==> src/rtl/imem_loader.sv <==
// imem_loader: boot loader streaming a checksummed big-endian image
// into instruction memory, holding the core in reset until it lands.
module imem_loader #(
  parameter logic [31:0] BASE_ADDR = 32'h0000_0000,
  parameter int          MAX_WORDS = 256
) (
  input  logic        clock,
  input  logic        reset,
  input  logic        in_valid,
  input  logic [7:0]  in_data,
  output logic        in_ready,
  output logic        mem_we,
  output logic [31:0] mem_addr,
  output logic [31:0] mem_wdata,
  output logic        core_reset,
  output logic        done,
  output logic        error,
  output logic [15:0] words_loaded
);

  typedef enum logic [2:0] {
    HDR_HI, HDR_LO, LOAD, CHK, DONE, ERR
  } state_t;

  localparam logic [16:0] MAX_W = 17'(MAX_WORDS);

  state_t      state;
  state_t      state_nx;
  logic [15:0] count;
  logic [23:0] word;
  logic [1:0]  byte_idx;
  logic [7:0]  sum;
  logic        accept;
  logic        last_byte;
  logic [15:0] n_hdr;

  assign in_ready   = (state != DONE) && (state != ERR);
  assign accept     = in_valid && in_ready;
  assign last_byte  = (byte_idx == 2'd3);
  assign n_hdr      = {count[15:8], in_data};
  assign done       = (state == DONE);
  assign error      = (state == ERR);
  assign core_reset = (state != DONE);

  always_ff @(posedge clock) begin
    if (reset) state <= HDR_HI;
    else       state <= state_nx;
  end

  always_comb begin
    state_nx = state;
    if (accept) begin
      unique case (state)
        HDR_HI: state_nx = HDR_LO;
        HDR_LO: begin
          if (n_hdr == 16'd0 || {1'b0, n_hdr} > MAX_W)
            state_nx = ERR;
          else
            state_nx = LOAD;
        end
        LOAD: begin
          if (last_byte && (words_loaded + 16'd1 == count))
            state_nx = CHK;
        end
        CHK: begin
          if (8'(sum + in_data) == 8'd0) state_nx = DONE;
          else                           state_nx = ERR;
        end
        default: state_nx = state;
      endcase
    end
  end

  // Write strobe is registered so the next word's bytes keep streaming.
  always_ff @(posedge clock) begin
    if (reset) begin
      count        <= '0;
      word         <= '0;
      byte_idx     <= '0;
      sum          <= '0;
      mem_we       <= 1'b0;
      mem_addr     <= BASE_ADDR;
      mem_wdata    <= '0;
      words_loaded <= '0;
    end else begin
      mem_we <= 1'b0;
      if (accept) begin
        unique case (state)
          HDR_HI: count[15:8] <= in_data;
          HDR_LO: count[7:0]  <= in_data;
          LOAD: begin
            word     <= {word[15:0], in_data};
            sum      <= sum + in_data;
            byte_idx <= byte_idx + 2'd1;
            if (last_byte) begin
              mem_we       <= 1'b1;
              mem_addr     <= BASE_ADDR
                            + {14'd0, words_loaded, 2'b00};
              mem_wdata    <= {word, in_data};
              words_loaded <= words_loaded + 16'd1;
            end
          end
          default: ;
        endcase
      end
    end
  end

endmodule

==> config.mk <==
export PLATFORM = ihp-sg13g2
export DESIGN_NAME = imem_loader
export DESIGN_NICKNAME = d
export VERILOG_FILES = /design/src/rtl/imem_loader.sv
export SDC_FILE = /design/constraint.sdc
export NUM_CORES = 1
export LEC_CHECK = 0
export BUFFER_PORTS_ARGS = -buffer_cell sg13g2_buf_4
export CAP_MARGIN = 10
export CELL_PAD_IN_SITES_DETAIL_PLACEMENT = 0
export CELL_PAD_IN_SITES_GLOBAL_PLACEMENT = 2
export CORE_MARGIN = 20
export CORE_UTILIZATION = 38
export CTS_CLUSTER_DIAMETER = 30
export DETAILED_ROUTE_END_ITERATION = 6
export PLACE_DENSITY = 0.82
export RECOVER_POWER = 50
export SLEW_MARGIN = 20
export SYNTH_ARGS = -nofsm -noshare
export SYNTH_HDL_FRONTEND = slang
export SYNTH_SLANG_ARGS = --single-unit
==> constraint.sdc <==
create_clock -name clock -period 2.3 [get_ports clock]
set_clock_uncertainty 0.15 [all_clocks]
set_input_delay 0.69 -clock clock [delete_from_list [all_inputs] [get_ports clock]]
set_output_delay 0.69 -clock clock [all_outputs]
set_load 0.1 [all_outputs]
==> results of run 1 <==
[power groups by stage]
| stage | clock network (µW) | registers, µW | logic [µW] |
|---|---|---|---|
| finish | 2880 | 2840 | 275 |
| detailed placement | 0 | 2860 | 270 |
| global route | 3040 | 2840 | 301 |
| floorplan | 0 | 2850 | 220 |
| CTS | 2920 | 2840 | 271 |
| global placement | 0 | 2860 | 268 |
[registers in the layout, indices dropped and copies added, names as in the netlist]
signal and flops:
mem_wdata 32, word 24, count 16, mem_addr 16, words_loaded 16, sum 8
state 3, byte_idx 2, mem_we 1
[stage by stage]
step / cell area (µm²) / hold WS, ns / power [µW] / instances
after floorplan: 12280 / 0.1233 / 3070 / 859
after global placement: 13240 / 0.1372 / 3127 / 930
after detailed placement: 13240 / 0.1421 / 3129 / 930
after CTS: 14800 / 0.1491 / 6028 / 989
after global routing: 14500 / 0.1426 / 6181 / 989
final: 14500 / 0.1415 / 5994 / 989
[cells by family (layout without fill, tap and decap cells)]
| kind of cell | count (synthesis) | in the layout | share of synthesized area [%] |
|---|---|---|---|
| flip-flops | 118 | 118 | 51.07 |
| XOR/XNOR | 45 | 45 | 5.771 |
| multiplexers | 10 | 10 | 1.619 |
| AND/OR/NAND/NOR | 338 | 338 | 24.38 |
| AO/OA/AOI/OAI | 120 | 120 | 10.10 |
| other | 2 | 134 | 0.1282 |
| buffers and inverters | 94 | 224 | 6.925 |
[worst max path at each step]
stage / endpoint / depth (start not counted) / slack [ns] / startpoint
detailed placement: mem_wdata[13] / 8 / 0.13 / in_valid
global placement: state[0] / 9 / 0.17 / in_data[1]
floorplan: done / 4 / 0.02 / state[1]
finish: done / 4 / 0.39 / state[1]
CTS: done / 4 / 0.36 / state[1]
global route: state[0] / 8 / 0.17 / words_loaded[6]
[layout make-up]
class / instances / area share (%)
flip-flops and latches: 118 / 39.86
multi-input cells: 513 / 32.68
clock buffers: 49 / 10.37
repair buffers: 152 / 9.521
tie cells: 134 / 6.706
inverters: 13 / 0.4879
clock inverters: 10 / 0.3753
[critical path, cell delays in order, from the launching register on]
cell and delay, ns:
dfrbpq_1 0.23, nor2_1 0.15, nand2b_1 0.11, inv_1 0.05, buf_4 0.16
[layer usage]
metal	share of wire, %	vias up	GRT usage (%)
Metal5	0	-	0
Metal1	-	2845	-
Metal4	0.54	0	0
Metal2	53	2268	16.20
Metal3	46	20	11.65
[cell usage after synthesis, types with 2 or more instances]
| cell | number |
|---|---|
| o21ai_1 | 9 |
| nor4_2 | 2 |
| nor2_1 | 52 |
| and2_1 | 9 |
| a21o_1 | 2 |
| nand3_1 | 11 |
| buf_8 | 5 |
| nand3b_1 | 4 |
| xor2_1 | 25 |
| or3_1 | 4 |
| a21oi_1 | 99 |
| a221oi_1 | 8 |
| nor2b_1 | 6 |
| dfrbpq_1 | 118 |
| buf_1 | 67 |
| or2_1 | 7 |
| inv_1 | 13 |
| a22oi_1 | 2 |
| xnor2_1 | 20 |
| nor3_1 | 14 |
| nand2b_1 | 14 |
| buf_2 | 4 |
| nor4_1 | 11 |
| or3_2 | 2 |
| and3_1 | 5 |
| nand4_1 | 7 |
| nand2_1 | 188 |
| buf_4 | 5 |
| mux2_1 | 9 |
==> impl_metrics.py, run 1 <==
metrics = {
    "power_and_ir_drop": {
        "ir_drop_uv": 7311,
        "power_switching_uw": 1023,
        "power.switching_fraction_pct": 17.07,
        "cellPowerDensity_nw_per_um2": 413.3,
        "cellLeakagePower_uw": 0.9521,
        "power.sequential.fraction_pct": 47.4,
        "gate_power_share_pct": 4.6,
        "clkPwrFrac_pct": 48.1,
        "cellInternalPower_uw": 4970,
    },
    "placement": {
        "port_buffers": 79,
        "dpl.hpwl_um": 17810,
        "routabilityCongestion": 0.5182,
        "pre_cts_slack_ns": 0.1264,
    },
    "drt": {
        "detail_route.wirelength.metal2_um": 12070,
        "drcViolationCount": 0,
        "vias_per_cell": 5.190,
        "detail_route.iter0.violations": 147,
        "drt_wl_total_um": 22680,
        "wl_metal3_um": 10490,
        "drt.antenna.violating_nets": 0,
        "drt_first_pass_iters": 4,
        "wl_per_cell_um": 22.93,
        "num_vias": 5133,
        "detail_route_metal4_wl_um": 122,
    },
    "cts": {
        "postCtsSetupBuffers": 0,
        "cts_tree": "built",
        "clock_edge_transition_at_the_registers_on_the_reported_setup_and_hold_paths_ns": 0.02,
        "ctsRootBufferMaster": "buf_8",
        "cts_made_buffers": 49,
        "cts-htree-levels": 5,
        "clk_path_buf_depth": 3,
        "cts_num_sinks": 118,
        "worstSkewPairLatency_ns": 0.38,
        "cts_hold_buf": 0,
        "number_of_instances_resized_during_post_cts_repair": 0,
    },
    "synth": {
        "netlist.area_leader.share_pct": 51.07,
        "avgSynthCellArea_um2": 15.57,
        "synth_top_flop_cell": "dfrbpq_1",
        "synthesis.instances": 727,
        "synth_seq_cells": 118,
        "netlist_top_cells_area": "dfrbpq_1 51%, nand2_1 12%, a21oi_1 7.9%, buf_1 4.3%, nor2_1 3.3%",
        "ys.warnings.count": 1,
        "synth_top_area_cell": "dfrbpq_1",
        "netlist-cell-type-count": 34,
        "synth_area_um2": 11320,
        "yosysSeqAreaShare_pct": 51.07,
    },
    "sta": {
        "hold_violations": 0,
        "max_clock_freq_mhz": 524.1,
        "period_share_pct": 82.95,
        "max_slew.worst_pin.slew_ns": 0.4436,
        "timing.final.crit_period_ns": 1.908,
        "slew_viol_final": 0,
        "setup_viol": 0,
        "max_slew_headroom_pct": 82.31,
        "finalSetupTns_ns": 0,
        "grt_setup_unrepaired": "no",
        "post-route-worst-setup-slack_ns": 0.3921,
        "fanout_violations": 1,
    },
    "cells_and_area": {
        "fin_nets": 992,
        "num-fill-cells": 1707,
        "mostFrequentLayoutCell": "nand2_1",
        "drive_above_1_share_pct": 9.505,
        "layout.area.seq_um2": 5781,
        "antenna_cells": 0,
        "area_growth_synth_to_finish_pct": 28.13,
        "layout_common_cells": "188 x nand2_1, 118 x dfrbpq_1, 118 x tiehi, 113 x buf_1, 99 x a21oi_1",
        "multiInputGateArea_um2": 4739,
        "final_core_occ_pct": 50.60,
    },
    "die": {
        "initial_utilization_pct": 39.49,
        "num_rows": 44,
        "core_region_area_um2": 28660,
        "floorplan.die_area_um2": 45190,
        "die_height_um": 212.6,
        "boundaryPins": 96,
        "well_tap_count": 0,
        "dieWidth_um": 212.6,
    },
    "hold_path": {
        "whs_endpoint": "mem_wdata[15]",
        "hold_depth": 2,
        "hold_path.class": "reg -> reg",
        "holdCritStartpoint": "mem_wdata[15]",
    },
    "setup_path": {
        "critical_path_class": "reg -> out",
        "r2r-start": "words_loaded[6]",
        "setup.reg_to_reg.worst_slack_ns": 0.44,
        "rr_endpoint": "state[0]",
        "reg2reg_depth": 7,
        "critPathCaptureType": "primary output",
        "worst-endpoint-required_ns": 1.46,
        "critical_path.startpoint_type": "flop",
        "arrival_ns": 1.07,
        "worst-path-max-fanout": 8,
    },
    "global_route": {
        "track_usage_pct": 6.843,
        "globalRouteOverflowTotal": 0,
        "grt_first_pass_wirelength_um": 35600,
        "grt_antenna_before_repair": 0,
        "pin_count_of_the_biggest_net_entering_global_routing": 17,
        "first_global_vias": 5525,
    },
    "outcome": {
        "violated_checks": "fanout limit",
        "status": "complete, but fails checks",
    },
    "run": {
        "max-cap-violations": 0,
    },
}
(Power assumes the default switching activity.)
==> inputs of run 2 (changes only) <==
--- a/config.mk
+++ b/config.mk
@@ -10,10 +10,10 @@
 export CELL_PAD_IN_SITES_DETAIL_PLACEMENT = 0
 export CELL_PAD_IN_SITES_GLOBAL_PLACEMENT = 2
 export CORE_MARGIN = 20
-export CORE_UTILIZATION = 38
+export CORE_UTILIZATION = 34
 export CTS_CLUSTER_DIAMETER = 30
 export DETAILED_ROUTE_END_ITERATION = 6
-export PLACE_DENSITY = 0.82
+export PLACE_DENSITY = 0.78
 export RECOVER_POWER = 50
 export SLEW_MARGIN = 20
 export SYNTH_ARGS = -nofsm -noshare
==> constraint.sdc (replaced) <==
create_clock -name clock -period 1.55 [get_ports clock]
set_clock_uncertainty 0.15 [all_clocks]
set_input_delay 0.465 -clock clock [delete_from_list [all_inputs] [get_ports clock]]
set_output_delay 0.465 -clock clock [all_outputs]
set_load 0.1 [all_outputs]
==> run 2 against run 1 <==
The run ends with fanout limit, setup timing unresolved. Die area is 9.5% higher. Global-route usage is 0.24 points lower. Cell area is 7.9% higher. Clock power is 49% higher. Combinational power is 67% higher. Total power is 50% higher. Hold slack worse by 0.0015 ns. Count of clock-buffer cells in the layout is 2 higher. Utilization is 2.2 points lower. Sequential share of layout area is 2.7 points lower. Non-clock buffer count is 69 higher. Routed wire length is 4.2% higher. Largest cell class unchanged.
==> impl_metrics.py, run 2 (synthesis results as in run 1) <==
metrics = {
    "sta": {
        "timing.final.crit_period_ns": 1.752,
        "fanout_violations": 1,
        "max_slew.worst_pin.slew_ns": 0.2904,
        "grt_setup_unrepaired": "yes",
        "post-route-worst-setup-slack_ns": -0.2022,
        "hold_ws_ns": 0.1400,
        "finalSetupTns_ns": -0.2899,
        "period_share_pct": 113.0,
        "slew_viol_final": 0,
        "max_slew_headroom_pct": 88.42,
        "hold_violations": 0,
        "max_clock_freq_mhz": 570.7,
        "setup_viol": 5,
    },
    "cts": {
        "cts_made_buffers": 49,
        "clk_path_buf_depth": 3,
        "cts-htree-levels": 5,
        "cts_num_sinks": 118,
        "cts_tree": "built",
        "cts_hold_buf": 0,
        "worstSkewPairLatency_ns": 0.37,
        "clock_edge_transition_at_the_registers_on_the_reported_setup_and_hold_paths_ns": 0.02,
        "ctsRootBufferMaster": "buf_8",
    },
    "die": {
        "dieWidth_um": 222.5,
        "initial_utilization_pct": 35.02,
        "well_tap_count": 0,
        "die_height_um": 222.5,
        "boundaryPins": 96,
        "core_region_area_um2": 32320,
        "floorplan.die_area_um2": 49480,
        "num_rows": 47,
    },
    "power_and_ir_drop": {
        "cellPowerDensity_nw_per_um2": 573.0,
        "ir_drop_uv": 11530,
        "cellInternalPower_uw": 7431,
        "power.sequential.fraction_pct": 46.9,
        "clkPwrFrac_pct": 47.9,
        "cellLeakagePower_uw": 1.137,
        "power_switching_uw": 1539,
        "power.switching_fraction_pct": 17.15,
        "gate_power_share_pct": 5.1,
    },
    "setup_path": {
        "worst-path-max-fanout": 3,
        "cp_top_family": "simple AND/OR/NAND/NOR gates",
        "arrival_ns": 1.83,
        "critPathCaptureType": "flop",
        "critical_path.startpoint_type": "flop",
        "critical_path_class": "reg -> reg",
        "path_cells": "buf_2, nand4_1, buf_2, nor4_2, nand3_1, mux2_1, nor4_2, nand4_1, a221oi_1",
        "critical-path-slowest-cell": "nand4_1",
        "cp.buffers_inverters": 2,
        "cpPeakStageDelay_ns": 0.20,
        "worst-endpoint-required_ns": 1.63,
    },
    "global_route": {
        "first_global_vias": 5873,
        "pin_count_of_the_biggest_net_entering_global_routing": 17,
        "globalRouteOverflowTotal": 0,
        "grt_antenna_before_repair": 0,
        "track_usage_pct": 6.600,
        "grt_first_pass_wirelength_um": 37880,
    },
    "cells_and_area": {
        "final_core_occ_pct": 48.44,
        "drive_above_1_share_pct": 19.81,
        "largest_register_ffs": 32,
        "largest-register": "mem_wdata",
        "mostFrequentLayoutCell": "nand2_1",
        "fin_nets": 1061,
        "area_growth_synth_to_finish_pct": 38.31,
        "reg_top3": "mem_wdata: 32 flops, word: 24 flops",
        "layout_common_cells": "186 x nand2_1, 118 x tiehi, 102 x dfrbpq_1, 97 x a21oi_1, 96 x buf_1",
        "antenna_cells": 0,
    },
    "drt": {
        "drcViolationCount": 0,
        "num_vias": 5443,
        "drt_first_pass_iters": 4,
        "detail_route.iter0.violations": 172,
        "drt_wl_total_um": 23640,
        "vias_per_cell": 5.135,
        "drt.antenna.violating_nets": 0,
        "wl_per_cell_um": 22.30,
    },
    "outcome": {
        "status": "complete, but fails checks",
        "violated_checks": "fanout limit, setup timing",
    },
    "run": {
        "max-cap-violations": 0,
    },
    "placement": {
        "routabilityCongestion": 0.4995,
        "dpl.hpwl_um": 18120,
        "port_buffers": 79,
        "pre_cts_slack_ns": -0.3130,
    },
    "hold_path": {
        "hold_path.class": "in -> reg",
    },
}
==> run 2: changes by cell type in the layout (fill, tap and decap cells not counted), moves of 3 or more <==
cell / before / now
buf_1: 113 / 96
buf_16: 16 / 20
dfrbpq_2: 0 / 16
buf_8: 33 / 51
dfrbpq_1: 118 / 102
buf_2: 1 / 69
inv_1: 23 / 20
==> run 2: metal layers <==
layer / global-route usage, % / wire, µm / share of wire, %
Metal4: 0.02688 / 141 / 0.60
Metal2: 15.93 / 12580 / 53
Metal5: 0 / 0 / 0
Metal3: 10.95 / 10920 / 46
==> run 2: final timing paths <==
check / from / to / slack, ns / cells after the start
setup / recovery: words_loaded[3] / state[0] / -0.20 / 9
setup reg to reg: words_loaded[3] / state[0] / -0.20 / 9
hold / removal: in_data[4] / mem_wdata[4] / 0.14 / 3
hold reg to reg: mem_addr[11] / mem_addr[11] / 0.14 / 2
==> run 2: power by group through the flow <==
stage / Combinational (µW) / Clock (µW) / Sequential (µW)
finish: 458 / 4300 / 4210
global route: 502 / 4550 / 4210
CTS: 445 / 4360 / 4210
detailed placement: 431 / 0 / 4240
global placement: 427 / 0 / 4240
floorplan: 337 / 0 / 4230
==> run 2: repair_timing <==
| action | 4_1_cts | 5_1_grt |
|---|---|---|
| endpoints found under the setup margin | 13 | 68 |
| resized for setup | 20 | 36 |
| setup buffers | 7 | 10 |
| endpoints found under the hold margin | 0 | 0 |
| pin swaps | 3 | 7 |
==> run 2: final cells by class <==
cell class | count | area [µm²]
Tie cell | 134 | 972.5
Fill cell | 1925 | 16670
Clock buffer | 51 | 1519
Multi-Input combinational cell | 513 | 4779
Timing Repair Buffer | 221 | 2437
Inverter | 13 | 83.46
Sequential cell | 118 | 5810
Clock inverter | 10 | 54.43
==> run 2: worst min-delay path: cells and delay by family <==
family	cells	cell delay [ns]
simple gates	1	0.04
buf+inv	1	0.07
compound gates	1	0.05
==> run 2: through the flow <==
step	instance area (µm²)	std cells	power (µW)
after floorplan	12430	859	4568
after global placement	13960	987	4667
after detailed placement	13960	987	4672
after CTS	15710	1053	9012
after global routing	15650	1060	9268
final	15650	1060	8971
==> inputs of run 3 (changes only) <==
--- a/config.mk
+++ b/config.mk
@@ -5,7 +5,7 @@
 export SDC_FILE = /design/constraint.sdc
 export NUM_CORES = 1
 export LEC_CHECK = 0
-export BUFFER_PORTS_ARGS = -buffer_cell sg13g2_buf_4
+export BUFFER_PORTS_ARGS = -buffer_cell sg13g2_buf_2
 export CAP_MARGIN = 10
 export CELL_PAD_IN_SITES_DETAIL_PLACEMENT = 0
 export CELL_PAD_IN_SITES_GLOBAL_PLACEMENT = 2
==> run 3 against run 2 <==
The run still ends with fanout limit, setup timing unresolved. Via count fell by 1.7%. Die area unchanged. Critical path type unchanged. Routed wire length down 0.12%. First-iteration DRC count up 2.3%. Combinational power is 4% lower. Worst setup slack gained 0.10 ns. Fmax grew 6.1%. Global-route usage is 0.099 points lower. Hold slack worse by 0.0012 ns. Utilization fell by 0.21 points. Register-to-register slack gained 0.10 ns.
==> impl_metrics.py, run 3 (synthesis results as in run 1) <==
metrics = {
    "outcome": {
        "status": "complete, but fails checks",
        "violated_checks": "fanout limit, setup timing",
    },
    "drt": {
        "drcViolationCount": 0,
        "drt.antenna.violating_nets": 0,
        "drt_wl_total_um": 23610,
        "wl_per_cell_um": 22.15,
        "vias_per_cell": 5.019,
        "drt_first_pass_iters": 4,
        "num_vias": 5350,
        "detail_route.iter0.violations": 176,
    },
    "cells_and_area": {
        "antenna_cells": 0,
        "layout_common_cells": "187 x nand2_1, 118 x tiehi, 106 x buf_1, 104 x dfrbpq_1, 97 x a21oi_1",
        "reg_top3": "mem_wdata: 32 flops, word: 24 flops",
        "largest-register": "mem_wdata",
        "largest_register_ffs": 32,
        "fin_nets": 1067,
        "multiInputGateArea_um2": 4792,
        "num-fill-cells": 1964,
        "area_growth_synth_to_finish_pct": 37.70,
        "layout.area.seq_um2": 5806,
        "post_route_cell_area_um2": 15590,
        "final_core_occ_pct": 48.22,
        "mostFrequentLayoutCell": "nand2_1",
        "drive_above_1_share_pct": 19.23,
    },
    "sta": {
        "fanout_violations": 1,
        "post-route-worst-setup-slack_ns": -0.1013,
        "grt_setup_unrepaired": "yes",
        "period_share_pct": 106.5,
        "max_slew.worst_pin.slew_ns": 0.3061,
        "slew_viol_final": 0,
        "setup_viol": 1,
        "hold_ws_ns": 0.1388,
        "max_clock_freq_mhz": 605.6,
        "finalSetupTns_ns": -0.1013,
        "max_slew_headroom_pct": 87.79,
        "timing.final.crit_period_ns": 1.651,
        "hold_violations": 0,
    },
    "setup_path": {
        "critical-path-slowest-cell": "dfrbpq_2",
        "worst-endpoint-required_ns": 1.62,
        "critPathCaptureType": "flop",
        "reg2reg_depth": 10,
        "arrival_ns": 1.73,
        "critical_path_class": "reg -> reg",
        "r2r-start": "words_loaded[0]",
        "worst_setup_path_startpoint": "words_loaded[0]",
        "critical_path.startpoint_type": "flop",
        "cp.buffers_inverters": 3,
        "cpPeakStageDelay_ns": 0.19,
        "levels_on_crit_path": 10,
        "path_cells": "nand4_1, buf_4, nor4_2, buf_2, nand3_1, mux2_1, nor4_2, nand4_1, buf_2, a221oi_1",
        "worst-path-max-fanout": 4,
        "cp_top_family": "simple AND/OR/NAND/NOR gates",
    },
    "placement": {
        "port_buffers": 79,
        "pre_cts_slack_ns": -0.2709,
        "dpl.hpwl_um": 18060,
        "placed_cell_area_um2": 13620,
        "routabilityCongestion": 0.4985,
    },
    "global_route": {
        "grt_antenna_before_repair": 0,
        "grt_first_pass_wirelength_um": 36920,
        "global_route.peak_usage_layer": "Metal2",
        "grt_metal4_use_pct": 0,
        "globalRouteOverflowTotal": 0,
        "pin_count_of_the_biggest_net_entering_global_routing": 17,
        "gr_layer_usage_metal3_pct": 11.34,
        "grt_use_metal2_pct": 15.01,
        "first_global_vias": 5698,
        "track_usage_pct": 6.502,
    },
    "die": {
        "initial_utilization_pct": 35.02,
        "well_tap_count": 0,
        "floorplan.die_area_um2": 49480,
        "die_height_um": 222.5,
        "core_region_area_um2": 32320,
        "dieWidth_um": 222.5,
        "boundaryPins": 96,
        "num_rows": 47,
    },
    "cts": {
        "clock_edge_transition_at_the_registers_on_the_reported_setup_and_hold_paths_ns": 0.03,
        "ctsRootBufferMaster": "buf_8",
        "clk_path_buf_depth": 3,
        "cts_num_sinks": 118,
        "worstSkewPairLatency_ns": 0.38,
        "cts_hold_buf": 0,
        "cts_tree": "built",
        "cts-htree-levels": 5,
        "cts_made_buffers": 49,
    },
    "power_and_ir_drop": {
        "cellLeakagePower_uw": 1.131,
        "ir_drop_uv": 13760,
        "cellPowerDensity_nw_per_um2": 574.8,
    },
    "hold_path": {
        "hold_depth": 2,
        "hold_path.class": "reg -> reg",
        "holdCritStartpoint": "word[13]",
    },
    "run": {
        "max-cap-violations": 0,
    },
}
-- run 3: worst min-delay path, cell delays in order, from the launching register on --
cell	delay, ns
dfrbpq_1	0.18
nand2_1	0.04
a21oi_1	0.05
-- run 3: worst paths after layout --
check | endpoint | slack, ns
max reg2reg | state[0] | -0.10
max | state[0] | -0.10
min | word[21] | 0.14
min reg2reg | word[21] | 0.14
-- run 3: cell type report --
cell class	instances	area share (%)
Sequential cell	118	37.25
Multi-Input combinational cell	513	30.75
Timing Repair Buffer	227	15.16
Clock buffer	51	9.744
Tie cell	134	6.240
Inverter	13	0.5122
Clock inverter	10	0.3492
-- run 3: per-stage QoR --
stage | total power (µW) | instances
floorplan | 4568 | 859
detailed placement | 4662 | 999
global placement | 4662 | 999
CTS | 9027 | 1065
global route | 9263 | 1066
finish | 8959 | 1066
-- run 3: repair_timing --
| action | in CTS | in global routing |
|---|---|---|
| hold endpoints to repair | 0 | 0 |
| setup buffers | 5 | 1 |
| gates resized for setup | 32 | 36 |
| pin swaps | 7 | 5 |
| setup endpoints to repair | 16 | 26 |
-- run 3: layer usage --
| metal | vias to the layer above | wire length (µm) |
|---|---|---|
| Metal3 | 24 | 11200 |
| Metal2 | 2323 | 12280 |
| Metal4 | 0 | 136 |
| Metal1 | 3003 | - |
| Metal5 | - | 0 |
-- run 3: power breakdown --
group	switching (µW)	internal (µW)
Sequential	24.7	4180
Combinational	297	143
Clock	1220	3090
